`src/rtl/lnl_boot_pkg.sv`:
```
// Shared types and constants for the SPI boot loader.
package lnl_boot_pkg;

    typedef enum logic [2:0] {
        ST_IDLE  = 3'd0,
        ST_CMD   = 3'd1,
        ST_ADDR  = 3'd2,
        ST_DATA  = 3'd3,
        ST_WRITE = 3'd4,
        ST_DONE  = 3'd5
    } state_t;

    localparam logic [3:0] ROM_WR_BASE  = 4'h8;
    localparam int         ROM_WR_SLOTS = 4;
    localparam logic [7:0] SPI_RD_CMD   = 8'h03;
    localparam logic [4:0] CMD_BITS     = 5'd8;
    localparam logic [4:0] ADDR_BITS    = 5'd16;
    localparam logic [4:0] WORD_BITS    = 5'd16;

    function automatic logic [3:0] rom_slot(input logic [1:0] idx);
        return ROM_WR_BASE + {2'b00, idx};
    endfunction

endpackage

```
`src/rtl/spi_boot_loader_if.sv`:
```
// Flash-pin and boot-ROM write-port bundle of the boot loader.
interface spi_boot_loader_if;
    logic        start;
    logic        busy;
    logic        done;
    logic        spi_cs_n;
    logic        spi_sclk;
    logic        spi_mosi;
    logic        spi_miso;
    logic        rom_cs;
    logic        rom_we;
    logic [3:0]  rom_addr;
    logic [15:0] rom_din;

    modport master (
        output start, spi_miso,
        input  busy, done, spi_cs_n, spi_sclk, spi_mosi, rom_cs, rom_we, rom_addr, rom_din
    );

    modport slave (
        input  start, spi_miso,
        output busy, done, spi_cs_n, spi_sclk, spi_mosi, rom_cs, rom_we, rom_addr, rom_din
    );
endinterface

```
`src/rtl/spi_bit_engine.sv`:
```
// Mode-0 SPI bit engine at clk/2: shifts a left-aligned word out on MOSI and MISO in.
module spi_bit_engine (
    input  logic        clk,
    input  logic        rst,
    input  logic        i_load,
    input  logic [15:0] i_tx,
    input  logic [4:0]  i_nbits,
    input  logic        i_miso,
    output logic        o_sclk,
    output logic        o_mosi,
    output logic        o_bits_done,
    output logic [15:0] o_rx
);
    logic        r_run;
    logic        r_phase;
    logic        r_sclk;
    logic [4:0]  r_cnt;
    logic [15:0] r_tx;
    logic [15:0] r_rx;

    // Phase toggle, shift registers and remaining-bit counter; a load restarts a burst.
    always_ff @(posedge clk or posedge rst) begin
        if (rst) begin
            r_run   <= 1'b0;
            r_phase <= 1'b0;
            r_sclk  <= 1'b0;
            r_cnt   <= 5'd0;
            r_tx    <= 16'h0000;
            r_rx    <= 16'h0000;
        end else if (i_load) begin
            r_run   <= 1'b1;
            r_phase <= 1'b0;
            r_sclk  <= 1'b0;
            r_cnt   <= i_nbits;
            r_tx    <= i_tx;
        end else if (r_run && !r_phase) begin
            r_sclk  <= 1'b1;
            r_phase <= 1'b1;
            r_rx    <= {r_rx[14:0], i_miso};
        end else if (r_run) begin
            r_sclk  <= 1'b0;
            r_phase <= 1'b0;
            r_tx    <= {r_tx[14:0], 1'b0};
            r_cnt   <= r_cnt - 5'd1;
            r_run   <= (r_cnt != 5'd1);
        end
    end

    assign o_sclk      = r_sclk;
    assign o_mosi      = r_tx[15];
    assign o_rx        = r_rx;
    assign o_bits_done = r_run & r_phase & (r_cnt == 5'd1);
endmodule

```
`src/rtl/spi_boot_loader.sv`:
```
// Boot loader: reads NWORDS words from SPI flash in one burst and writes them to ROM slots 0x8 upward.
module spi_boot_loader
    import lnl_boot_pkg::*;
#(
    parameter logic [15:0] FLASH_ADDR = 16'h0000,
    parameter int          NWORDS     = 4,
    parameter logic [7:0]  RD_CMD     = SPI_RD_CMD
)(
    input  logic              clk,
    input  logic              rst,
    spi_boot_loader_if.slave  bus
);
    localparam int         LP_N      = (NWORDS > ROM_WR_SLOTS) ? ROM_WR_SLOTS : NWORDS;
    localparam logic [2:0] LP_NWORDS = 3'(LP_N);

    state_t      r_state;
    logic        r_cs_n;
    logic        r_busy;
    logic        r_done;
    logic        r_rom_cs;
    logic        r_we_arm;
    logic        r_rom_we;
    logic [3:0]  r_rom_addr;
    logic [15:0] r_rom_din;
    logic [2:0]  r_idx;
    logic [1:0]  r_wcnt;

    logic        w_load;
    logic [15:0] w_tx;
    logic [4:0]  w_nbits;
    logic        w_bits_done;
    logic        w_sclk;
    logic        w_mosi;
    logic [15:0] w_rx;
    logic        w_last;

    assign w_last = ((r_idx + 3'd1) == LP_NWORDS);

    spi_bit_engine u_eng (
        .clk         (clk),
        .rst         (rst),
        .i_load      (w_load),
        .i_tx        (w_tx),
        .i_nbits     (w_nbits),
        .i_miso      (bus.spi_miso),
        .o_sclk      (w_sclk),
        .o_mosi      (w_mosi),
        .o_bits_done (w_bits_done),
        .o_rx        (w_rx)
    );

    // Engine (re)load on the same edge the FSM enters a shifting phase, so no idle cycle is inserted.
    always_comb begin
        w_load  = 1'b0;
        w_tx    = 16'h0000;
        w_nbits = 5'd0;
        case (r_state)
            ST_IDLE, ST_DONE: begin
                if (bus.start) begin
                    w_load  = 1'b1;
                    w_tx    = {RD_CMD, 8'h00};
                    w_nbits = CMD_BITS;
                end else begin
                    w_load  = 1'b0;
                end
            end
            ST_CMD: begin
                if (w_bits_done) begin
                    w_load  = 1'b1;
                    w_tx    = FLASH_ADDR;
                    w_nbits = ADDR_BITS;
                end else begin
                    w_load  = 1'b0;
                end
            end
            ST_ADDR: begin
                if (w_bits_done) begin
                    w_load  = 1'b1;
                    w_nbits = WORD_BITS;
                end else begin
                    w_load  = 1'b0;
                end
            end
            ST_WRITE: begin
                if ((r_wcnt == 2'd2) && !w_last) begin
                    w_load  = 1'b1;
                    w_nbits = WORD_BITS;
                end else begin
                    w_load  = 1'b0;
                end
            end
            default: w_load = 1'b0;
        endcase
    end

    // Load sequencer with registered flash-select, status and ROM write-port outputs.
    always_ff @(posedge clk or posedge rst) begin
        if (rst) begin
            r_state    <= ST_IDLE;
            r_cs_n     <= 1'b1;
            r_busy     <= 1'b0;
            r_done     <= 1'b0;
            r_rom_cs   <= 1'b0;
            r_we_arm   <= 1'b0;
            r_rom_addr <= 4'h0;
            r_rom_din  <= 16'h0000;
            r_idx      <= 3'd0;
            r_wcnt     <= 2'd0;
        end else begin
            case (r_state)
                ST_IDLE, ST_DONE: begin
                    if (bus.start) begin
                        r_state <= ST_CMD;
                        r_cs_n  <= 1'b0;
                        r_busy  <= 1'b1;
                        r_done  <= 1'b0;
                        r_idx   <= 3'd0;
                    end
                end
                ST_CMD:  if (w_bits_done) r_state <= ST_ADDR;
                ST_ADDR: if (w_bits_done) r_state <= ST_DATA;
                ST_DATA: begin
                    if (w_bits_done) begin
                        r_state    <= ST_WRITE;
                        r_rom_cs   <= 1'b1;
                        r_rom_addr <= rom_slot(r_idx[1:0]);
                        r_rom_din  <= w_rx;
                        r_wcnt     <= 2'd0;
                    end
                end
                ST_WRITE: begin
                    case (r_wcnt)
                        2'd0: begin
                            r_wcnt   <= 2'd1;
                            r_we_arm <= 1'b1;
                        end
                        2'd1: begin
                            r_wcnt   <= 2'd2;
                            r_we_arm <= 1'b0;
                        end
                        default: begin
                            r_rom_cs <= 1'b0;
                            r_idx    <= r_idx + 3'd1;
                            if (w_last) begin
                                r_state <= ST_DONE;
                                r_cs_n  <= 1'b1;
                                r_busy  <= 1'b0;
                                r_done  <= 1'b1;
                            end else begin
                                r_state <= ST_DATA;
                            end
                        end
                    endcase
                end
                default: r_state <= ST_IDLE;
            endcase
        end
    end

    // Write enable launched on the falling edge so it is settled across the ROM's strobing rising edge.
    always_ff @(negedge clk or posedge rst) begin
        if (rst) r_rom_we <= 1'b0;
        else     r_rom_we <= r_we_arm;
    end

    assign bus.busy     = r_busy;
    assign bus.done     = r_done;
    assign bus.spi_cs_n = r_cs_n;
    assign bus.spi_sclk = w_sclk;
    assign bus.spi_mosi = w_mosi;
    assign bus.rom_cs   = r_rom_cs;
    assign bus.rom_we   = r_rom_we;
    assign bus.rom_addr = r_rom_addr;
    assign bus.rom_din  = r_rom_din;
endmodule

```
`src/flat_wrapper.sv`:
```
// flat-port wrapper written by rule: the top's interface ports become plain ports
module spi_boot_loader_flat import lnl_boot_pkg::*;
#(
    parameter logic [15:0] FLASH_ADDR = 16'h0000,
    parameter int          NWORDS     = 4,
    parameter logic [7:0]  RD_CMD     = SPI_RD_CMD
)
  (clk, rst, bus_start, bus_spi_miso, bus_busy, bus_done, bus_spi_cs_n, bus_spi_sclk, bus_spi_mosi, bus_rom_cs, bus_rom_we, bus_rom_addr, bus_rom_din);
  spi_boot_loader_if bus_i ();
  input  logic clk;
  input  logic rst;
  input wire logic [$bits(bus_i.start)-1:0] bus_start;
  input wire logic [$bits(bus_i.spi_miso)-1:0] bus_spi_miso;
  output wire logic [$bits(bus_i.busy)-1:0] bus_busy;
  output wire logic [$bits(bus_i.done)-1:0] bus_done;
  output wire logic [$bits(bus_i.spi_cs_n)-1:0] bus_spi_cs_n;
  output wire logic [$bits(bus_i.spi_sclk)-1:0] bus_spi_sclk;
  output wire logic [$bits(bus_i.spi_mosi)-1:0] bus_spi_mosi;
  output wire logic [$bits(bus_i.rom_cs)-1:0] bus_rom_cs;
  output wire logic [$bits(bus_i.rom_we)-1:0] bus_rom_we;
  output wire logic [$bits(bus_i.rom_addr)-1:0] bus_rom_addr;
  output wire logic [$bits(bus_i.rom_din)-1:0] bus_rom_din;
  assign bus_i.start = bus_start;
  assign bus_i.spi_miso = bus_spi_miso;
  assign bus_busy = bus_i.busy;
  assign bus_done = bus_i.done;
  assign bus_spi_cs_n = bus_i.spi_cs_n;
  assign bus_spi_sclk = bus_i.spi_sclk;
  assign bus_spi_mosi = bus_i.spi_mosi;
  assign bus_rom_cs = bus_i.rom_cs;
  assign bus_rom_we = bus_i.rom_we;
  assign bus_rom_addr = bus_i.rom_addr;
  assign bus_rom_din = bus_i.rom_din;
  spi_boot_loader #(.FLASH_ADDR(FLASH_ADDR), .NWORDS(NWORDS), .RD_CMD(RD_CMD)) u_core (.clk(clk), .rst(rst), .bus(bus_i));
endmodule
```
`config.mk`:
```
export PLATFORM = asap7
export DESIGN_NAME = spi_boot_loader_flat
export DESIGN_NICKNAME = d
export VERILOG_FILES = /design/src/rtl/lnl_boot_pkg.sv /design/src/rtl/spi_boot_loader_if.sv /design/src/rtl/spi_bit_engine.sv /design/src/rtl/spi_boot_loader.sv /design/src/flat_wrapper.sv
export SDC_FILE = /design/constraint.sdc
export NUM_CORES = 1
export LEC_CHECK = 0
export BUFFER_PORTS_ARGS = -buffer_cell BUFx2_ASAP7_75t_R
export CAP_MARGIN = 10
export CORE_ASPECT_RATIO = 1.4
export CORE_UTILIZATION = 64
export CORNER = BC
export DETAILED_ROUTE_END_ITERATION = 12
export PLACE_DENSITY = 0.85
export SLEW_MARGIN = 25
export SYNTH_ARGS = -nofsm -noshare
export SYNTH_HDL_FRONTEND = slang
export SYNTH_SLANG_ARGS = --single-unit
```
`constraint.sdc`:
```
# times in ps, capacitances in fF
create_clock -name clk -period 360 [get_ports clk]
set_clock_uncertainty 5 [all_clocks]
set_input_delay 54 -clock clk [delete_from_list [all_inputs] [get_ports clk]]
set_output_delay 54 -clock clk [all_outputs]
set_load 10 [all_outputs]
```
; Word-level counts from Yosys, hierarchy flattened
; Index checks and enable logic that the tools add are counted.
[classes]
n_lt_le_gt_ge = 0
n_addsub = 3
n_bitwise = 3
n_div = 0
mul = 0
n_eq_ne = 18
n_reduce_logical = 23
mux = 47
n_shift = 0
[op_table]
columns = cell, count
row1 = two-way mux 16 bit, 4
row2 = two-way mux 5 bit, 5
row3 = two-way mux 3 bit, 8
row4 = two-way mux 1 bit, 17
row5 = case mux 3 bit (5 select lines), 1
row6 = case mux 5 bit (3 select lines), 1
row7 = inequality test 2 bit (second input constant), 6
row8 = two-way mux 10 bit, 1
row9 = == test 3 bit (second input constant), 3
row10 = AND reduction 3 bit, 3
row11 = case mux 1 bit (2 select lines), 4
row12 = case mux 2 bit (2 select lines), 2
row13 = AND reduction 2 bit, 4
row14 = nonzero test 2 bit, 4
row15 = == test 3 x 2 -> 1 bit (second input constant), 2
row16 = case mux 3 bit (2 select lines), 1
row17 = OR reduction 2 bit, 3
row18 = == test 5 x 1 -> 1 bit (second input constant), 1
row19 = inequality test 5 x 1 -> 1 bit (second input constant), 1
row20 = AND reduction 5 bit, 1
row21 = subtractor 5 x 1 -> 5 bit (second input constant), 1
row22 = adder 4 x 2 -> 4 bit (first input constant), 1
row23 = two-way mux 4 bit, 1
row24 = AND reduction 4 bit, 1
row25 = 15 further kinds, 18
[word_totals]
rom_bits = 0
register_bits = 73
latch_bits = 0
inputBits = 4
word_cells = 110
n_memories = 0
output_inout_bits = 27
ram_bits = 0

; Depth between registers and ports, before layout
[logic_depth]
word_depth = 8
ltp_mapped = 7
ltp_nobuf = 5

; Modules after synthesis
; Synthesis repeated with hierarchy kept, for this count alone.
[unflattened]
hier_cells = 366
hier_area_um2 = 55.025
[modules_own_cells]
columns = module, cells_per_inst, instances, area_per_inst_um2, seq_area_each_um2
row1 = spi_bit_engine, 190, 1, 30.560, 14.784
row2 = spi_boot_loader, 176, 1, 24.465, 12.510

==> impl_results.md <==
* Result of the run: complete, no violations
* Library cells used by synthesis at 30
* Clock transition at path regs at 24 ps
* Via count at 2772
* Element type at the critical path start: register
* Synth Register Bits at 64
* Post-route insts no fill at 454
* Max stage delay on crit path at 38 ps
* Hold path startpoint: bus_spi_miso
* Area occupied by multi-input gates at 16.30 µm²
* Final setup violation count at 0
* Wirelength, routed at 667 µm
* CP arrival at 300 ps
* First-pass GRT wire length at 1.144 mm
* Setup fix buffers added after clock tree synthesis at 0
* Number of antenna cells inserted at 0
* Final Net Count at 383
* Crit-path slowest cell: DFFASRHQNx1
* M4 layer wire length in the routed design at 64 µm
* Worst hold path endpoint: u_core.u_eng.o_rx[0]
* Overall die width at 8.999 µm
* Height of the chip at 11.80 µm
* Final Hold Fails at 0
* M3 Routed Length at 350 µm
* Floorplan core area at 65.83 µm²
* Unrepaired setup endpoints after global routing: true
* Maximum number of pins on one net before global-route repair at 64
* Startpoint of the lowest-slack register-to-register path: u_core.r_we_arm
* Clock tree from TritonCTS: built
* Critical path required time at 301 ps
* Hold-fix buffer count after cts at 0
* Starting Density at 66.69%
* Insertion delay to the later sink of the worst-skew pair at 46 ps
* Sequential cell area at 24.26 µm²
* Part of the Yosys area used for sequential elements at 55.26%
* Share of final-layout standard cells stronger than drive strength 1 at 25.78%
* Largest area contributor in the synthesized netlist: DFFASRHQNx1
* Placed Cells at 438
* Final HPWL DP at 459.8 µm
* Hold Slack at 14.74 ps
* Worst path setup slack after routing at 1.446 ps
* Pre-CTS setup slack at 51.58 ps
* Boundary pin count at 31
* FILL cells at 330
* Global-route total usage across every layer at 8.456%
* Family with the most delay on the worst path: flip-flops
* Static leakage power at 0.02611 µW
* Detailed router's first-iteration violation count at 63
* Number of warnings reported in the yosys synthesis log at 1
* Clock Tree Buf Depth at 2
* Crit-path cells: INVx1 -> BUFx6f
* Buffer and inverter count on the worst path at 2
* CP endpoint kind: output port
* Htree depth at 3
* Leading cell types by total area after synthesis: DFFASRHQNx1 55%, NAND2x1 6.6%, OA21x2 5.3%
* R2R cell count at 1
* Root buffer selected by CTS: BUFx2
* Total iterations of the first detailed-routing run at 3
* Max-slew violation count at 0
* Residual overflow from global routing at 0
* Post-Synthesis Cells at 285
* Avg WL per Cell at 1.469 µm
* Drc violations at 0
* Transition time of the tightest slew-check pin at 99.95 ps
* Setup TNS at 0 ps
* Syn Area/Cell at 0.1540 µm²
* Die area at 106.2 µm²
* Post-route M2 wirelength at 225 µm
* Count of maximum capacitance violations at 0
* Hold WC Path Type: in -> reg
* IR drop worst, VDD at 2.320 mV
* WHS Path Cells at 2
* Worst reg2reg path endpoint: u_core.bus.rom_we
* Yosys top cell area share at 55.26%
* GPL Wtd Cong at 0.5219
* Site row count at 35
* Setup slack on the worst flop-to-flop path at 108 ps
* Number of antenna-violating nets in the routed design at 0
* Input/output buffers at 29
* Power Density at 7640 nW/µm²
* CTS Sinks at 64
* Vias in the first global route at 2636
* Number of buffers inserted during clock tree synthesis at 9
* WS Path Type: reg -> out
* Highest fanout seen on the critical path at 1
* Worst rel slew slack at 68.76%
* Vias per cell at 6.106
* Cts repair resizes at 3
* Relative area change from synthesis to final layout at 18.07%
* Final Util at 78.74%
* Syn Std Cell Area at 43.90 µm²
==> Yosys cell counts (all sizes together) <==
cell type / number
AND2: 6
AND3: 21
AND4: 3
AND5: 1
AO21: 9
AO22: 1
AO32: 6
AOI21: 19
AOI211: 1
AOI221: 1
BUF: 14
DFFASRHQN: 64
INV: 45
NAND2: 34
NAND3: 1
NOR2: 7
OA21: 23
OA211: 8
OAI21: 3
OR2: 4
OR3: 6
TIEHI: 1
TIELO: 1
XNOR2: 5
XOR2: 1
==> through the flow <==
stage          power [µW]  instance area (µm²)
2_1_floorplan       199.3                46.66
3_3_place_gp        201.8                50.04
3_5_place_dp        202.0                50.04
4_1_cts             396.7                51.83
5_1_grt             406.2                51.83
6_report            396.0                51.83
==> routing by layer <==
metal  part of all wire (%)  up-vias  track usage, %
M2                       34     1528           17.69
M4                      9.6       27           3.056
M1                        -     1050               -
M5                      4.0        0           3.443
M7                        0        -               0
M6                        0        0               0
M3                       52      167           17.48
==> worst max-delay path by stage <==
| stage | startpoint | endpoint | slack, ps | cells after the start |
|---|---|---|---|---|
| floorplan | rst | u_core.bus.rom_we | 7 | 1 |
| global placement | u_core.bus.rom_we | bus_rom_we | 52 | 2 |
| detailed placement | u_core.bus.rom_we | bus_rom_we | 52 | 2 |
| CTS | u_core.bus.rom_we | bus_rom_we | 0.1 | 2 |
| global route | u_core.bus.rom_we | bus_rom_we | -5 | 2 |
| finish | u_core.bus.rom_we | bus_rom_we | 1 | 2 |
==> power by group <==
part	switching [µW]	internal, µW
clock	99.8	101
sequential	4.42	173
combinational	14.2	3.13
total	118	277
==> registers in the layout, summed over array words and instances (netlist names), 2 cells and up <==
| name | count |
|---|---|
| u_core.bus.rom_addr | 3 |
| u_core.bus.rom_din | 16 |
| u_core.r_idx | 3 |
| u_core.r_state | 3 |
| u_core.r_wcnt | 2 |
| u_core.u_eng.o_rx | 16 |
| u_core.u_eng.r_cnt | 5 |
| u_core.u_eng.r_tx | 8 |
==> logic make-up (layout without fill, tap and decap cells) <==
family                    count (synthesis)  count (layout)  share of synthesized area (%)
AOI/OAI and AO/OA                        71              71                          17.87
buffers and inverters                    59              95                          7.406
DFF                                      64              64                          55.26
other                                     2              65                         0.1993
xor gates and xnor gates                  6               6                          2.225
and+or+nand+nor                          83              83                          17.04
==> layout by cell type, fill, tap and decap left out, types with 4 or more instances in the layout <==
| master | n |
|---|---|
| AND2x2 | 6 |
| AND3x1 | 20 |
| AO21x1 | 9 |
| AO32x1 | 6 |
| AOI21x1 | 19 |
| BUFx2 | 37 |
| BUFx3 | 4 |
| DFFASRHQNx1 | 64 |
| INVx1 | 44 |
| NAND2x1 | 33 |
| NOR2x1 | 7 |
| OA211x2 | 8 |
| OA21x2 | 23 |
| OR2x2 | 4 |
| OR3x1 | 6 |
| TIEHIx1 | 64 |
| XNOR2x2 | 4 |
==> area by class of cell <==
class                      count  area share, %
clock inverter                 4         0.5626
tie                           65          5.485
tap                           70          3.938
sequential                    64          46.81
timing repair buffer          34          5.176
clock buffer                  13          2.841
multi-input combinational    160          31.45
inverter                      44          3.741
Power figures use the tool's default switching activity.
